==> src/rtl/approx_pkg.sv <==
// rtl/approx_pkg.sv - shared widths, FSM states and width helper for the approximate-adder error monitor.
package approx_pkg;

  localparam int OPW  = 6;  // adder operand width
  localparam int SUMW = 7;  // exact/approximate sum width
  localparam int DIFW = 8;  // signed per-sample difference width

  typedef enum logic [1:0] {
    ST_IDLE   = 2'd0,
    ST_ACCUM  = 2'd1,
    ST_REPORT = 2'd2
  } state_t;

  // Width that holds the values 0..win inclusive.
  function automatic int approx_cw(input int win);
    return $clog2(win + 1);
  endfunction

endpackage

==> src/rtl/approx_err_dist.sv <==
// rtl/approx_err_dist.sv - per-sample exact sum, absolute error distance and signed difference.
module approx_err_dist
  import approx_pkg::*;
(
  input  logic        [OPW-1:0]  a,
  input  logic        [OPW-1:0]  b,
  input  logic        [SUMW-1:0] y,
  output logic        [SUMW-1:0] exact,
  output logic        [SUMW-1:0] ed,
  output logic signed [DIFW-1:0] sd
);

  logic [DIFW-1:0] neg_sd;

  // |sd| never exceeds 127, so the magnitude always fits in SUMW bits.
  always_comb begin
    exact  = SUMW'(a) + SUMW'(b);
    sd     = signed'({1'b0, y}) - signed'({1'b0, exact});
    neg_sd = -sd;
    ed     = sd[DIFW-1] ? neg_sd[SUMW-1:0] : sd[SUMW-1:0];
  end

endmodule

==> src/rtl/approx_err_monitor.sv <==
// rtl/approx_err_monitor.sv - windowed error statistics (count, SED, max ED, bias) for an approximate adder.
module approx_err_monitor
  import approx_pkg::*;
#(
  parameter  int WIN = 64,
  parameter  int P   = 2,
  localparam int CW  = approx_cw(WIN)
) (
  input  logic                 clk,
  input  logic                 rst_n,
  input  logic                 start,
  input  logic                 in_valid,
  output logic                 in_ready,
  input  logic [OPW-1:0]       in_a,
  input  logic [OPW-1:0]       in_b,
  input  logic [SUMW-1:0]      in_y,
  output logic                 rep_valid,
  input  logic                 rep_ready,
  output logic [CW-1:0]        rep_err_cnt,
  output logic [SUMW+CW-1:0]   rep_sed,
  output logic [SUMW-1:0]      rep_max_ed,
  output logic [DIFW+CW-1:0]   rep_bias,
  output logic                 busy
);

  if (WIN < 1 || WIN > 1024 || P < 0 || P > OPW) begin : g_bad_param
    $error("approx_err_monitor: WIN must be 1..1024 and P 0..6");
  end

  state_t              state_q, state_d;
  logic [CW-1:0]       cnt_q;
  logic [CW-1:0]       err_q;
  logic [SUMW+CW-1:0]  sed_q;
  logic [SUMW-1:0]     max_q;
  logic [DIFW+CW-1:0]  bias_q;

  logic [SUMW-1:0]        exact;
  logic [SUMW-1:0]        ed;
  logic signed [DIFW-1:0] sd;
  logic                   accept;
  logic                   last_sample;

  approx_err_dist u_dist (
    .a     (in_a),
    .b     (in_b),
    .y     (in_y),
    .exact (exact),
    .ed    (ed),
    .sd    (sd)
  );

  assign accept      = in_valid & in_ready;
  assign last_sample = (cnt_q == CW'(WIN - 1));

  always_ff @(posedge clk or negedge rst_n) begin
    if (!rst_n) state_q <= ST_IDLE;
    else        state_q <= state_d;
  end

  always_comb begin
    state_d   = state_q;
    in_ready  = 1'b0;
    rep_valid = 1'b0;
    busy      = 1'b1;
    case (state_q)
      ST_IDLE: begin
        busy = 1'b0;
        if (start) state_d = ST_ACCUM;
      end
      ST_ACCUM: begin
        in_ready = 1'b1;
        if (in_valid && last_sample) state_d = ST_REPORT;
      end
      ST_REPORT: begin
        rep_valid = 1'b1;
        if (rep_ready) state_d = ST_IDLE;
      end
      default: state_d = ST_IDLE;
    endcase
  end

  // Accumulators clear on the start that opens a window and otherwise move only on an accept.
  always_ff @(posedge clk or negedge rst_n) begin
    if (!rst_n) begin
      cnt_q  <= '0;
      err_q  <= '0;
      sed_q  <= '0;
      max_q  <= '0;
      bias_q <= '0;
    end else if (state_q == ST_IDLE && start) begin
      cnt_q  <= '0;
      err_q  <= '0;
      sed_q  <= '0;
      max_q  <= '0;
      bias_q <= '0;
    end else if (accept) begin
      cnt_q  <= cnt_q + CW'(1);
      if (in_y != exact) err_q <= err_q + CW'(1);
      sed_q  <= sed_q + {{CW{1'b0}}, ed};
      if (ed > max_q) max_q <= ed;
      bias_q <= bias_q + {{CW{sd[DIFW-1]}}, sd};
    end
  end

  assign rep_err_cnt = err_q;
  assign rep_sed     = sed_q;
  assign rep_max_ed  = max_q;
  assign rep_bias    = bias_q;

endmodule

==> config.mk <==
export PLATFORM = asap7
export DESIGN_NAME = approx_err_monitor
export DESIGN_NICKNAME = d
export VERILOG_FILES = /design/src/rtl/approx_pkg.sv /design/src/rtl/approx_err_dist.sv /design/src/rtl/approx_err_monitor.sv
export SDC_FILE = /design/constraint.sdc
export NUM_CORES = 1
export LEC_CHECK = 0
export BUFFER_PORTS_ARGS = -buffer_cell BUFx3_ASAP7_75t_R
export CORE_MARGIN = 2
export CORE_UTILIZATION = 55
export CORNER = BC
export DETAILED_ROUTE_END_ITERATION = 8
export PLACE_DENSITY_LB_ADDON = 0.1
export SLEW_MARGIN = 40
export SYNTH_ARGS = -nofsm -noshare
export SYNTH_HDL_FRONTEND = slang
export SYNTH_HIERARCHICAL = 1
export SYNTH_MINIMUM_KEEP_SIZE = 0
export SYNTH_SLANG_ARGS = --single-unit
==> constraint.sdc <==
# times in ps, capacitances in fF
create_clock -name clk -period 1580 [get_ports clk]
set_input_delay 237 -clock clk [delete_from_list [all_inputs] [get_ports clk]]
set_output_delay 237 -clock clk [all_outputs]
set_load 0.5 [all_outputs]
After elaboration in Yosys (flattened, before gate mapping)
Cells that the tools add are included.
W data, S select, Z words.
{ "totals": {"n_memories": 0, "ramBits": 0, "latch_bits": 0, "inputBits": 24, "out_inout_bits": 46, "wordCells": 51, "register_bits": 52, "romBits": 0} }
{ "op_classes": {"n_mul": 0, "n_reduce_logical": 9, "bitwise": 1, "n_div": 0, "muxes": 20, "n_eq_ne": 7, "n_addsub": 7, "shift": 0, "n_lt_le_gt_ge": 1} }
{ "ops": {"columns": ["operator", "n"], "rows": [
  ["$mux W7", 9],
  ["$mux W15", 2],
  ["$mux W14", 2],
  ["$add A15 B15 Y15", 1],
  ["$add A14 B7 Y14", 1],
  ["$add A7 B1 Y7 const B", 2],
  ["$sub A7 B7 Y8", 1],
  ["$add A6 B6 Y7", 1],
  ["$eq A7 B6 Y1 const B", 1],
  ["$gt A7 B7 Y1", 1],
  ["$ne A7 B7 Y1", 1],
  ["$neg A7 Y7", 1],
  ["$mux W2", 3],
  ["$ne A2 B2 Y1 const B", 3],
  ["$pmux W2 S3", 1],
  ["$reduce_bool A2 Y1", 3],
  ["$reduce_and A2 Y1", 2],
  ["$mux W1", 3],
  ["$reduce_and A3 Y1", 1],
  ["$eq A2 B1 Y1 const B", 1],
  ["$eq A2 B2 Y1 const B", 1],
  ["$logic_and A1 B1 Y1", 2],
  ["$logic_not A2 Y1", 1],
  ["$and A1 B1 Y1", 1]
]} }

Longest topological paths before layout
Gate-level depths: netlist (run 1).
{ "logic_depth": {"ltp_word": 8, "mapped_depth": 19, "mapped_depth_nobuf": 19} }

Modules after synthesis
Netlist (run 1), hierarchy kept.
{ "modules_own_cells": {"columns": ["mod", "cells_per_inst", "area_each_um2", "seq_area_each_um2", "instances"], "rows": [
  ["approx_err_monitor", 444, 57.110, 19.712, 1],
  ["approx_err_dist", 78, 9.317, 0.000, 1]
]} }

Worst setup path before layout (run 1)
No wires, ideal clock.
{ "synth_path": {"path_type": "in2reg", "start": "in in_a[0]", "end": "reg sed_q[11] (netlist: rep_sed[11])", "setup_slack_ps": 887.6, "arrival_time_ps": 677.6, "path_buffers": 1, "cell_stages": 16, "setup_time_ps": 14.7, "required_time_ps": 1565.3, "path_cell_list": "NAND2x1 > FAx1 > INVx1 > FAx1 > FAx1 > NOR2x1 > OR3x1 > XNOR2x1 > BUFx2 > AO22x1 > AO221x1 > OA211x2 > AO221x1 > NAND2x1 > OA211x2 > AO21x1"} }
{ "synth_between": {"elab_chain_cells": 7} }
{ "synth_lines": {"columns": ["element", "line", "rtl"], "rows": [
  ["from (decl)", "approx_err_monitor.sv:14", "input logic [OPW-1:0] in_a,"],
  ["$add A6 B6 Y7", "approx_err_dist.sv:17", "exact = SUMW'(a) + SUMW'(b);"],
  ["named net exact[1]", "approx_err_monitor.sv:37", "logic [SUMW-1:0] exact;"],
  ["$sub A7 B7 Y8", "approx_err_dist.sv:18", "sd = signed'({1'b0, y}) - signed'({1'b0, exact});"],
  ["named net sd[2]", "approx_err_monitor.sv:39", "logic signed [DIFW-1:0] sd;"],
  ["$neg A7 Y7", "approx_err_dist.sv:19", "neg_sd = -sd;"],
  ["$mux W7", "approx_err_dist.sv:20", "ed = sd[DIFW-1] ? neg_sd[SUMW-1:0] : sd[SUMW-1:0];"],
  ["named net ed[3]", "approx_err_monitor.sv:38", "logic [SUMW-1:0] ed;"],
  ["$add A14 B7 Y14", "approx_err_monitor.sv:99", "sed_q <= sed_q + {{CW{1'b0}}, ed};"],
  ["$mux W14", "approx_err_monitor.sv:96", "end else if (accept) begin"],
  ["$mux W14", "approx_err_monitor.sv:90", "end else if (state_q == ST_IDLE && start) begin"],
  ["to (signal assigned)", "approx_err_monitor.sv:99", null],
  ["to (decl)", "approx_err_monitor.sv:33", "logic [SUMW+CW-1:0] sed_q;"]
]} }
The timed path passes the listed nets, and every way through them passes these cells. The select of a mux whose other input is x is not followed.
A chain may end at the register's enable or synchronous reset.

Worst setup path after layout (run 1)
Ends and elaborated chain as after synthesis.

==> results of run 1 <==
final timing paths:
| kind | startpoint | end | slack (ps) |
|---|---|---|---|
| setup reg to reg | state_q[1] | rep_err_cnt[6] | 1255 |
| hold / removal | rep_max_ed[1] | rep_max_ed[1] | 43 |
| max in group asynchronous | rst_n | rep_bias[2] | 1339 |
| min in group asynchronous | rst_n | rep_err_cnt[4] | 204 |
| hold reg to reg | rep_max_ed[1] | rep_max_ed[1] | 43 |
| setup / recovery | in_a[0] | rep_sed[11] | 888 |
layer usage:
layer / GRT usage / vias up / wire [µm] / part of all wire
M1: - / 1877 / - / -
M2: 0.157 / 2808 / 518 / 0.38
M3: 0.146 / 271 / 666 / 0.49
M4: 0.0225 / 44 / 114 / 0.084
M5: 0.0207 / 0 / 52 / 0.038
M6: 0 / 0 / 0 / 0
M7: 0 / - / 0 / 0
cell type report:
type                    count  area (µm²)  share of cell area
multi-input cells         358        41.0               0.539
flip-flops and latches     52        19.7               0.259
repair buffers             69        6.04              0.0794
inverters                  87        3.83              0.0505
well taps                  80        2.33              0.0307
tie cells                  52        2.27              0.0299
clock buffers               6       0.685             0.00902
clock inverters             2       0.175             0.00230
cell usage after synthesis, types with 2 or more instances:
master / n / share of area
OR2x2_ASAP7_75t_R: 16 / 0.021
OA211x2_ASAP7_75t_R: 9 / 0.016
AO21x1_ASAP7_75t_R: 31 / 0.041
NOR3x1_ASAP7_75t_R: 2 / 0.0048
XNOR2x2_ASAP7_75t_R: 38 / 0.092
NAND2x1_ASAP7_75t_R: 30 / 0.040
AO32x1_ASAP7_75t_R: 2 / 0.0035
DFFASRHQNx1_ASAP7_75t_R: 52 / 0.30
MAJx3_ASAP7_75t_R: 2 / 0.0044
INVx1_ASAP7_75t_R: 85 / 0.056
AND5x1_ASAP7_75t_R: 3 / 0.0053
BUFx6f_ASAP7_75t_R: 2 / 0.0044
NOR2x1_ASAP7_75t_R: 14 / 0.018
AND2x2_ASAP7_75t_R: 23 / 0.030
AO33x2_ASAP7_75t_R: 2 / 0.0044
NAND3x1_ASAP7_75t_R: 3 / 0.0072
OA21x2_ASAP7_75t_R: 11 / 0.017
AO22x1_ASAP7_75t_R: 9 / 0.018
OR3x1_ASAP7_75t_R: 26 / 0.034
AOI21x1_ASAP7_75t_R: 6 / 0.011
OR5x1_ASAP7_75t_R: 4 / 0.0070
FAx1_ASAP7_75t_R: 6 / 0.018
INVx2_ASAP7_75t_R: 2 / 0.0018
OAI22x1_ASAP7_75t_R: 2 / 0.0044
BUFx2_ASAP7_75t_R: 21 / 0.023
MAJx2_ASAP7_75t_R: 14 / 0.028
XNOR2x1_ASAP7_75t_R: 7 / 0.018
AND2x4_ASAP7_75t_R: 2 / 0.0044
XOR2x2_ASAP7_75t_R: 8 / 0.019
AND4x1_ASAP7_75t_R: 5 / 0.0077
OA22x2_ASAP7_75t_R: 3 / 0.0066
OAI21x1_ASAP7_75t_R: 26 / 0.046
AOI22x1_ASAP7_75t_R: 4 / 0.0088
OR4x1_ASAP7_75t_R: 5 / 0.0077
AND3x1_ASAP7_75t_R: 32 / 0.042
AO221x1_ASAP7_75t_R: 3 / 0.0066
critical path: cells and delay by family:
kind,cells,cell delay (ps)
adder cells (fa/ha/maj),3,186
AO/OA/AOI/OAI,6,141
XOR/XNOR,1,28
AND/OR/NAND/NOR,4,95
buffers and inverters,2,33
cell usage in the layout, fill, tap and decap left out, types with 3 or more instances in the layout:
master and n:
OAI21x1_ASAP7_75t_R 26, AO22x1_ASAP7_75t_R 9, TIEHIx1_ASAP7_75t_R 52, DFFASRHQNx1_ASAP7_75t_R 52, OR2x2_ASAP7_75t_R 16, INVx1_ASAP7_75t_R 85, AOI22x1_ASAP7_75t_R 4, OR4x1_ASAP7_75t_R 5
AND5x1_ASAP7_75t_R 3, NAND2x1_ASAP7_75t_R 30, NAND3x1_ASAP7_75t_R 3, OR5x1_ASAP7_75t_R 4, OA211x2_ASAP7_75t_R 9, AO21x1_ASAP7_75t_R 31, OR3x1_ASAP7_75t_R 25, BUFx4_ASAP7_75t_R 5
XNOR2x2_ASAP7_75t_R 38, OA21x2_ASAP7_75t_R 11, XNOR2x1_ASAP7_75t_R 7, NOR2x1_ASAP7_75t_R 14, FAx1_ASAP7_75t_R 6, AOI21x1_ASAP7_75t_R 6, AND4x1_ASAP7_75t_R 5, AND2x2_ASAP7_75t_R 23
OA22x2_ASAP7_75t_R 3, BUFx3_ASAP7_75t_R 69, MAJx2_ASAP7_75t_R 14, AND3x1_ASAP7_75t_R 31, AO221x1_ASAP7_75t_R 3, XOR2x2_ASAP7_75t_R 8
power by group through the flow:
| stage | logic [mW] | registers, mW | clock network, mW |
|---|---|---|---|
| CTS | 0.297 | 0.101 | 0.0294 |
| detailed placement | 0.296 | 0.102 | 0 |
| floorplan | 0.257 | 0.0938 | 0 |
| global placement | 0.293 | 0.102 | 0 |
| finish | 0.296 | 0.101 | 0.0291 |
| global route | 0.309 | 0.103 | 0.0307 |
cells by family (layout without fill, tap and decap cells):
kind of cell | Yosys count | in the layout | synth area share
simple gates | 168 | 168 | 0.235
compound gates | 115 | 115 | 0.201
buf+inv | 111 | 164 | 0.0865
xor+xnor | 53 | 53 | 0.129
flops | 52 | 52 | 0.297
fa+ha+maj | 22 | 22 | 0.0505
other cells | 1 | 52 | 0.000658
sequential cells by signal, summed over array words and instances, names as in the netlist:
name	count
cnt_q	7
rep_sed	14
state_q	2
rep_err_cnt	7
rep_bias	15
rep_max_ed	7
through the flow:
stage                     hold WS (ps)  total power [mW]  instances
after floorplan                   40.5             0.351        573
after global placement            42.8             0.395        698
after detailed placement          43.2             0.399        698
after CTS                         43.6             0.427        706
after global routing              44.8             0.443        706
final                             43.3             0.427        706
==> flow_metrics.py, run 1 <==
metrics = {
    "status": {
        "run_status": "finished clean",
    },
    "run": {
        "drv_cap": 0,
    },
    "power_and_ir_drop": {
        "power.sequential.fraction": 0.237,
        "switching_power_total_mw": 0.180,
        "clockPowerShare": 0.068,
        "power_per_cell_area_mw_per_mm2": 5610,
        "vdd_ir_drop_max_uv": 1960,
        "power.share.combinational": 0.694,
        "p_int_mw": 0.246,
        "power_switching_share": 0.422,
        "cellLeakagePower_nw": 43.5,
    },
    "floorplanning": {
        "design.core.area_um2": 118,
        "die_height_um": 15.0,
        "floorplan.die_area_um2": 225,
        "io_pins": 70,
        "std_cell_rows": 40,
        "floorplan.initialDensity": 0.564,
        "fp.dieW_um": 15.0,
    },
    "timing": {
        "final_period_minus_worst_setup_slack_ps": 692,
        "final.setup.worst_slack_ps": 888,
        "final.period_utilization": 0.438,
        "worstMarginPinSlew_ps": 139,
        "timing.setup.tns_ps": 0,
        "max_slew_violation_total_from_the_final_report": 0,
        "rsz0062_at_grt": "no",
        "number_of_hold_violations_in_the_final_report": 0,
        "worst_slew_margin_rel": 0.565,
        "fin_skew_ps": 3.76,
        "max_clock_freq_mhz": 1450,
        "final-setup-viol-count": 0,
    },
    "synth": {
        "ys_types": 48,
        "async_reset_ff_frac": 1.00,
        "number_of_synthesized_register_bits": 52,
        "synth_warnings": 33,
        "synth_area_um2": 66.4,
        "yosysSeqAreaShare": 0.297,
        "ys.flop_type": "DFFASRHQNx1_ASAP7_75t_R",
        "syn_avg_cell_area_um2": 0.127,
        "syn-instance-count": 522,
    },
    "routing": {
        "wl_per_cell_um": 1.91,
        "detail_route.iter0.violations": 106,
        "drtPass1Iterations": 2,
        "drt.antenna.violating_nets": 0,
        "route.detailed.vias_per_inst": 7.08,
        "routed_wirelength_mm": 1.35,
        "via_count": 5000,
        "number_of_drc_violations_after_detailed_routing": 0,
    },
    "clock_tree": {
        "tritoncts": "done",
        "clock_latency_ps": 46,
        "cts_setup_buffers": 0,
        "htree_levels": 2,
        "cts_root_buffer": "BUFx4_ASAP7_75t_R",
        "post_cts.resized_instances": 0,
        "cts_max_path_buffers": 2,
        "cts_hold_buf": 0,
        "cts.sink_count": 52,
        "cts_made_buffers": 5,
        "path_clk_slew_ps": 23,
    },
    "placed_design": {
        "dpl.hpwl_mm": 1.03,
        "globalplace.congestion": 0.570,
        "detailed_place.area_um2": 75.1,
        "count_of_buffers_inserted_at_the_top_level_ports": 69,
        "preCtsSetupSlack_ps": 843,
    },
    "setup_path": {
        "worst-endpoint-required_ps": 1613,
        "critPathMaxFanout": 7,
        "worstSetupEndpointType": "flop",
        "worst_r2r_path_depth": 8,
        "worst_ep_arrival_time_ps": 725,
        "timing.critical_path.from_type": "input pin",
        "critPathMostFrequentCell": "FAx1_ASAP7_75t_R",
        "setup.worst_path.class": "input pin to flop",
        "max_stage_delay_ps": 103,
        "critical_path.slowest_cell": "FAx1_ASAP7_75t_R",
        "crit_path_cell_trace": "BUFx3 -> NAND2x1 -> FAx1 -> INVx1 -> FAx1 -> FAx1 -> NOR2x1 -> OR3x1 -> XNOR2x1 -> AO22x1 -> AO221x1 -> OA211x2 -> AO221x1 -> NAND2x1 -> OA211x2 -> AO21x1",
    },
    "final_layout": {
        "post_route_cell_area_um2": 76.0,
        "utilization": 0.645,
        "syn2layout_area_growth_pct": 14.4,
        "drive_gt1_frac": 0.348,
        "insertedDiodeCount": 0,
        "num-fill-cells": 706,
        "finalNetCount": 655,
    },
    "worst_hold_path": {
        "hp-class": "flop to flop",
        "hold-path-cell-count": 1,
    },
    "global_route": {
        "grt_max_degree": 53,
        "via_count_of_the_first_global_routing_pass": 4531,
        "grt_overflow": 0,
        "grt_util_all_layers": 0.0714,
        "grt_pass1_wl_mm": 2.18,
    },
}
No activity file was read; power rests on OpenSTA's default activity.
==> run 2: changes to the inputs <==
--- a/config.mk
+++ b/config.mk
@@ -5,9 +5,10 @@
 export SDC_FILE = /design/constraint.sdc
 export NUM_CORES = 1
 export LEC_CHECK = 0
+export ABC_AREA = 1
 export BUFFER_PORTS_ARGS = -buffer_cell BUFx3_ASAP7_75t_R
 export CORE_MARGIN = 2
-export CORE_UTILIZATION = 55
+export CORE_UTILIZATION = 54
 export CORNER = BC
 export DETAILED_ROUTE_END_ITERATION = 8
 export PLACE_DENSITY_LB_ADDON = 0.1
==> constraint.sdc (replaced) <==
# times in ps, capacitances in fF
create_clock -name clk -period 605 [get_ports clk]
set_input_delay 90.75 -clock clk [delete_from_list [all_inputs] [get_ports clk]]
set_output_delay 90.75 -clock clk [all_outputs]
set_load 0.5 [all_outputs]
==> flow_metrics.py, run 2 <==
metrics = {
    "status": {
        "run_status": "finished clean",
    },
    "routing": {
        "drt.antenna.violating_nets": 0,
        "route.detailed.vias_per_inst": 6.43,
        "wl_per_cell_um": 1.75,
        "number_of_drc_violations_after_detailed_routing": 0,
        "via_count": 5398,
        "wirelength_m2_um": 566,
        "route.m4.wl_um": 134,
        "detail_route.iter0.violations": 124,
        "drtPass1Iterations": 2,
        "routed_wirelength_mm": 1.47,
        "amount_of_wire_on_m3_after_detailed_routing_um": 733,
    },
    "floorplanning": {
        "design.core.area_um2": 136,
        "die_height_um": 15.8,
        "io_pins": 70,
        "floorplan.die_area_um2": 249,
        "fp.dieW_um": 15.8,
        "floorplan.initialDensity": 0.552,
        "std_cell_rows": 43,
    },
    "clock_tree": {
        "cts_hold_buf": 0,
        "cts_setup_buffers": 0,
        "clock_latency_ps": 46,
        "cts.sink_count": 52,
        "cts_made_buffers": 5,
        "cts_root_buffer": "BUFx4_ASAP7_75t_R",
        "path_clk_slew_ps": 23,
        "cts_max_path_buffers": 2,
        "htree_levels": 2,
        "post_cts.resized_instances": 0,
        "tritoncts": "done",
    },
    "timing": {
        "final-setup-viol-count": 0,
        "timing.setup.tns_ps": 0,
        "final.period_utilization": 0.863,
        "worstMarginPinSlew_ps": 167,
        "max_clock_freq_mhz": 1920,
        "rsz0062_at_grt": "no",
        "worst_slew_margin_rel": 0.477,
        "final_period_minus_worst_setup_slack_ps": 522,
        "number_of_hold_violations_in_the_final_report": 0,
        "fin_skew_ps": 3.50,
        "max_slew_violation_total_from_the_final_report": 0,
    },
    "final_layout": {
        "insertedDiodeCount": 0,
        "drive_gt1_frac": 0.244,
        "multi_input_comb_area_um2": 47.8,
        "largest_register_ff_count": 15,
        "syn2layout_area_growth_pct": 14.3,
        "utilization": 0.630,
        "finalNetCount": 782,
        "final_cell_mix": "INVx1_ASAP7_75t_R, NOR2x1_ASAP7_75t_R, NAND2x1_ASAP7_75t_R",
        "num-fill-cells": 798,
        "final_common_cell": "INVx1_ASAP7_75t_R",
        "final-seq-area_um2": 19.7,
    },
    "synth": {
        "async_reset_ff_frac": 1.00,
        "yosysSeqAreaShare": 0.263,
        "synth_most_common_cell": "INVx1_ASAP7_75t_R",
        "synth_area_um2": 75.0,
        "ys_types": 38,
        "synth_top_area_frac": 0.263,
        "ys.flop_type": "DFFASRHQNx1_ASAP7_75t_R",
        "synth_warnings": 33,
        "synth_commonest_cells": "INVx1_ASAP7_75t_R, NOR2x1_ASAP7_75t_R, NAND2x1_ASAP7_75t_R",
        "number_of_synthesized_register_bits": 52,
        "post-synth-top-area-cell": "DFFASRHQNx1_ASAP7_75t_R",
        "syn-instance-count": 637,
        "synth.area.top_cells": "DFFASRHQNx1_ASAP7_75t_R, NOR2x1_ASAP7_75t_R, NAND2x1_ASAP7_75t_R",
        "syn_avg_cell_area_um2": 0.118,
    },
    "worst_hold_path": {
        "hp-class": "flop to flop",
    },
    "setup_path": {
        "critical_path.top_delay_family": "adder cells",
        "critPathMaxFanout": 8,
        "timing.critical_path.from_type": "input pin",
        "crit_path_cell_trace": "BUFx3 -> INVx1 -> FAx1 -> INVx1 -> FAx1 -> FAx1 -> INVx1 -> NAND2x1 -> NOR2x1 -> OAI21x1 -> NAND3x1 -> XNOR2x1 -> INVx1 -> AO22x1 -> AOI21x1 -> OAI21x1 -> AOI21x1 -> NOR2x1 -> NOR2x1",
        "critPathMostFrequentCell": "INVx1_ASAP7_75t_R",
        "worst_ep_arrival_time_ps": 554,
        "worstSetupEndpointType": "flop",
        "max_stage_delay_ps": 91,
        "critical_path.slowest_cell": "FAx1_ASAP7_75t_R",
        "worst-endpoint-required_ps": 637,
        "setup.worst_path.class": "input pin to flop",
        "worst-path-buf-inv": 5,
    },
    "run": {
        "drv_cap": 0,
    },
    "global_route": {
        "grt_overflow": 0,
        "grt_pass1_wl_mm": 2.45,
        "via_count_of_the_first_global_routing_pass": 5170,
        "grt_max_degree": 53,
        "grt_util_all_layers": 0.0738,
    },
    "power_and_ir_drop": {
        "vdd_ir_drop_max_uv": 4000,
        "cellLeakagePower_nw": 46.0,
        "power_per_cell_area_mw_per_mm2": 13500,
    },
    "placed_design": {
        "count_of_buffers_inserted_at_the_top_level_ports": 69,
        "dpl.hpwl_mm": 1.21,
        "globalplace.congestion": 0.574,
    },
}
run 2: changes by cell type in the layout (fill, tap and decap cells not counted), sizes merged, moves of 11 or more:
| cell | change |
|---|---|
| NAND2 | +48 |
| XNOR2 | -32 |
| OR3 | -25 |
| MAJ | -16 |
| AOI21 | +37 |
| OR2 | -15 |
| INV | +48 |
| OAI22 | +11 |
| OAI21 | +23 |
| AND2 | +11 |
| AND3 | -25 |
| NOR2 | +75 |
| XOR2 | +13 |
run 2: cell type report:
class                   instances  area share
clock buffers                   6     0.00867
clock inverters                 2     0.00476
inverters                     136      0.0731
multi-input cells             436       0.558
flip-flops and latches         52       0.230
well taps                      86      0.0292
tie cells                      52      0.0265
repair buffers                 69      0.0704
run 2: stage by stage:
| stage | setup slack, ps | power (mW) | hold slack [ps] | cells | cell area, µm² |
|---|---|---|---|---|---|
| finish | 83.0 | 1.16 | 38.4 | 839 | 85.8 |
| global route | 63.6 | 1.21 | 39.1 | 839 | 85.8 |
| CTS | 85.6 | 1.17 | 38.4 | 839 | 85.8 |
| detailed placement | 36.4 | 1.09 | 38.2 | 831 | 84.6 |
| global placement | 48.0 | 1.08 | 37.4 | 831 | 84.6 |
| floorplan | 72.1 | 0.937 | 36.4 | 688 | 77.3 |
run 2: power by group:
group	switching (mW)	internal, mW
clock	0.0469	0.0339
sequential	0.0620	0.203
combinational	0.469	0.344
total	0.578	0.581
run 2: worst paths after layout:
check / from / to / slack, ps / cells past startpoint
max: in_b[1] / rep_max_ed[2] / 83 / 19
min: rep_sed[1] / rep_sed[1] / 38 / 1
max reg2reg: state_q[0] / rep_sed[13] / 258 / 8
min reg2reg: rep_sed[1] / rep_sed[1] / 38 / 1
max in group asynchronous: rst_n / cnt_q[5] / 511 / 1
min in group asynchronous: rst_n / rep_bias[5] / 56 / 1
run 2: logic make-up after synthesis:
logic type / after synthesis / synth area share
flops: 52 / 0.263
other cells: 1 / 0.000583
compound gates: 163 / 0.251
simple gates: 233 / 0.296
xor+xnor: 34 / 0.0734
buf+inv: 148 / 0.0995
fa+ha+maj: 6 / 0.0163
run 2: per-layer routing:
metal,global-route usage,vias up,share of wire
M7,0.000691,-,0.00068
M6,0.000741,2,0.00068
M5,0.0136,4,0.020
M4,0.0257,37,0.091
M3,0.155,248,0.50
M2,0.163,2953,0.39
M1,-,2154,-
run 2: worst reg2reg max path: cells and delay by family, from the launching register on:
| family | cells | stage delay (ps) |
|---|---|---|
| and+or+nand+nor | 4 | 119 |
| buffers and inverters | 2 | 104 |
| AOI/OAI and AO/OA | 2 | 62 |
| DFF | 1 | 49 |
==> run 3: changes to the inputs <==
--- a/config.mk
+++ b/config.mk
@@ -8,7 +8,7 @@
 export ABC_AREA = 1
 export BUFFER_PORTS_ARGS = -buffer_cell BUFx3_ASAP7_75t_R
 export CORE_MARGIN = 2
-export CORE_UTILIZATION = 54
+export CORE_UTILIZATION = 55
 export CORNER = BC
 export DETAILED_ROUTE_END_ITERATION = 8
 export PLACE_DENSITY_LB_ADDON = 0.1
==> constraint.sdc (replaced) <==
# times in ps, capacitances in fF
create_clock -name clk -period 560 [get_ports clk]
set_input_delay 84 -clock clk [delete_from_list [all_inputs] [get_ports clk]]
set_output_delay 84 -clock clk [all_outputs]
set_load 0.5 [all_outputs]
==> flow_metrics.py, run 3 (synthesized netlist as in run 2, its figures left out) <==
metrics = {
    "clock_tree": {
        "cts_root_buffer": "BUFx4_ASAP7_75t_R",
        "cts.sink_count": 52,
        "post_cts.resized_instances": 0,
        "tritoncts": "done",
        "cts_max_path_buffers": 2,
        "htree_levels": 2,
        "cts_setup_buffers": 0,
        "cts_hold_buf": 0,
        "path_clk_slew_ps": 23,
        "clock_latency_ps": 45,
        "cts_made_buffers": 5,
    },
    "status": {
        "run_status": "finished clean",
    },
    "timing": {
        "final_period_minus_worst_setup_slack_ps": 500,
        "rsz0062_at_grt": "no",
        "max_slew_violation_total_from_the_final_report": 0,
        "final-setup-viol-count": 0,
        "timing.setup.tns_ps": 0,
        "worst_slew_margin_rel": 0.518,
        "worstMarginPinSlew_ps": 154,
        "max_clock_freq_mhz": 2000,
        "fin_skew_ps": 3.25,
        "final.period_utilization": 0.894,
        "number_of_hold_violations_in_the_final_report": 0,
    },
    "routing": {
        "number_of_drc_violations_after_detailed_routing": 0,
        "route.m4.wl_um": 116,
        "route.detailed.vias_per_inst": 6.48,
        "detail_route.iter0.violations": 73,
        "wirelength_m2_um": 545,
        "drt.antenna.violating_nets": 0,
        "routed_wirelength_mm": 1.47,
        "amount_of_wire_on_m3_after_detailed_routing_um": 765,
        "drtPass1Iterations": 3,
        "wl_per_cell_um": 1.76,
        "via_count": 5431,
        "maxUsedRoutingLayer": "M7",
    },
    "setup_path": {
        "worst_r2r_path_depth": 8,
        "critical_path.slowest_cell": "FAx1_ASAP7_75t_R",
        "max_stage_delay_ps": 91,
        "timing.critical_path.from_type": "input pin",
        "critPathCapture": "rep_sed[9]",
        "r2r-end": "rep_sed[13]",
        "crit_start": "in_b[1]",
        "critical_path.top_delay_family": "adder cells",
        "worstSetupEndpointType": "flop",
        "worst-endpoint-required_ps": 592,
        "critical_path_cell_count": 21,
        "critPathMaxFanout": 5,
        "worst_ep_arrival_time_ps": 533,
        "reg2reg_start": "state_q[0]",
        "reg2reg_setup_slack_ps": 228,
        "worst-path-buf-inv": 5,
        "setup.worst_path.class": "input pin to flop",
        "crit_path_cell_trace": "BUFx3 -> INVx1 -> FAx1 -> INVx1 -> FAx1 -> FAx1 -> INVx1 -> NAND2x1 -> NOR2x1 -> NOR2x1 -> XOR2x1 -> NAND2x1 -> INVx1 -> NOR2x1 -> NAND2x1 -> OAI21x1 -> NAND2x2 -> NOR2x2 -> NAND2x2 -> NAND2x1 -> NOR2x1",
    },
    "power_and_ir_drop": {
        "fin_total_pwr_mw": 1.25,
        "cellLeakagePower_nw": 46.0,
        "vdd_ir_drop_max_uv": 5350,
        "power_per_cell_area_mw_per_mm2": 14700,
    },
    "global_route": {
        "grt_util_all_layers": 0.0753,
        "via_count_of_the_first_global_routing_pass": 5331,
        "grt_overflow": 0,
        "grt_max_degree": 53,
        "grt_pass1_wl_mm": 2.47,
    },
    "final_layout": {
        "post_route_cell_area_um2": 85.5,
        "final_common_cell": "INVx1_ASAP7_75t_R",
        "largest_register_ff_count": 15,
        "final_cell_mix": "INVx1_ASAP7_75t_R, NOR2x1_ASAP7_75t_R, NAND2x1_ASAP7_75t_R",
        "finalNetCount": 783,
        "syn2layout_area_growth_pct": 14.0,
        "insertedDiodeCount": 0,
        "drive_gt1_frac": 0.245,
        "utilization": 0.650,
    },
    "worst_hold_path": {
        "hold-path-cell-count": 1,
        "hp-class": "flop to flop",
    },
    "floorplanning": {
        "std_cell_rows": 42,
        "floorplan.initialDensity": 0.570,
        "io_pins": 70,
        "design.core.area_um2": 132,
        "fp.dieW_um": 15.7,
        "die_height_um": 15.7,
        "floorplan.die_area_um2": 246,
    },
    "placed_design": {
        "detailed_place.area_um2": 84.7,
        "dpl.hpwl_mm": 1.23,
        "count_of_buffers_inserted_at_the_top_level_ports": 69,
        "globalplace.congestion": 0.564,
    },
    "run": {
        "drv_cap": 0,
    },
}
-- run 3: worst min-delay path by stage --
stage / startpoint / end / slack [ps]
2_1_floorplan: rep_sed[1] / rep_sed[1] / 36
3_3_place_gp: rep_sed[1] / rep_sed[1] / 37
3_5_place_dp: rep_sed[1] / rep_sed[1] / 39
4_1_cts: rep_sed[1] / rep_sed[1] / 39
5_1_grt: rep_sed[1] / rep_sed[1] / 40
6_report: rep_sed[1] / rep_sed[1] / 39
-- run 3: metrics by stage --
stage               hold slack [ps]  instances  worst slack, ps
CTS                            39.0        838             58.6
global route                   40.4        838             41.7
detailed placement             38.7        830             10.2
global placement               37.5        830             19.2
finish                         39.0        838             59.6
floorplan                      36.4        688             33.9
-- run 3: area by class of cell --
type,count,area [µm²]
flip-flops and latches,52,19.7
fillers,792,46.1
repair buffers,70,6.12
clock buffers,7,0.816
inverters,136,6.27
tie cells,52,2.27
multi-input cells,436,47.8
clock inverters,1,0.0729
well taps,84,2.45
-- run 3: routing by layer --
| metal | up-vias | track usage |
|---|---|---|
| M3 | 261 | 0.165 |
| M7 | - | 0.000466 |
| M6 | 2 | 0.00125 |
| M2 | 2964 | 0.156 |
| M1 | 2153 | - |
| M4 | 49 | 0.0235 |
| M5 | 2 | 0.0178 |
-- run 3: where the power goes --
part | internal (mW) | leakage (nW) | total (mW) | switching [mW]
clock | 0.0369 | 0.701 | 0.0839 | 0.0470
sequential | 0.219 | 5.94 | 0.286 | 0.0670
combinational | 0.375 | 39.4 | 0.884 | 0.509
-- run 3: worst register-to-register path, stage delays in order (launching register included) --
cell	delay (ps)
DFFASRHQNx1_ASAP7_75t_R	48
INVx2_ASAP7_75t_R	11
AND3x1_ASAP7_75t_R	76
INVx1_ASAP7_75t_R	82
AOI211x1_ASAP7_75t_R	45
NAND3x1_ASAP7_75t_R	25
OAI21x1_ASAP7_75t_R	15
NAND2x1_ASAP7_75t_R	9
NOR2x1_ASAP7_75t_R	8
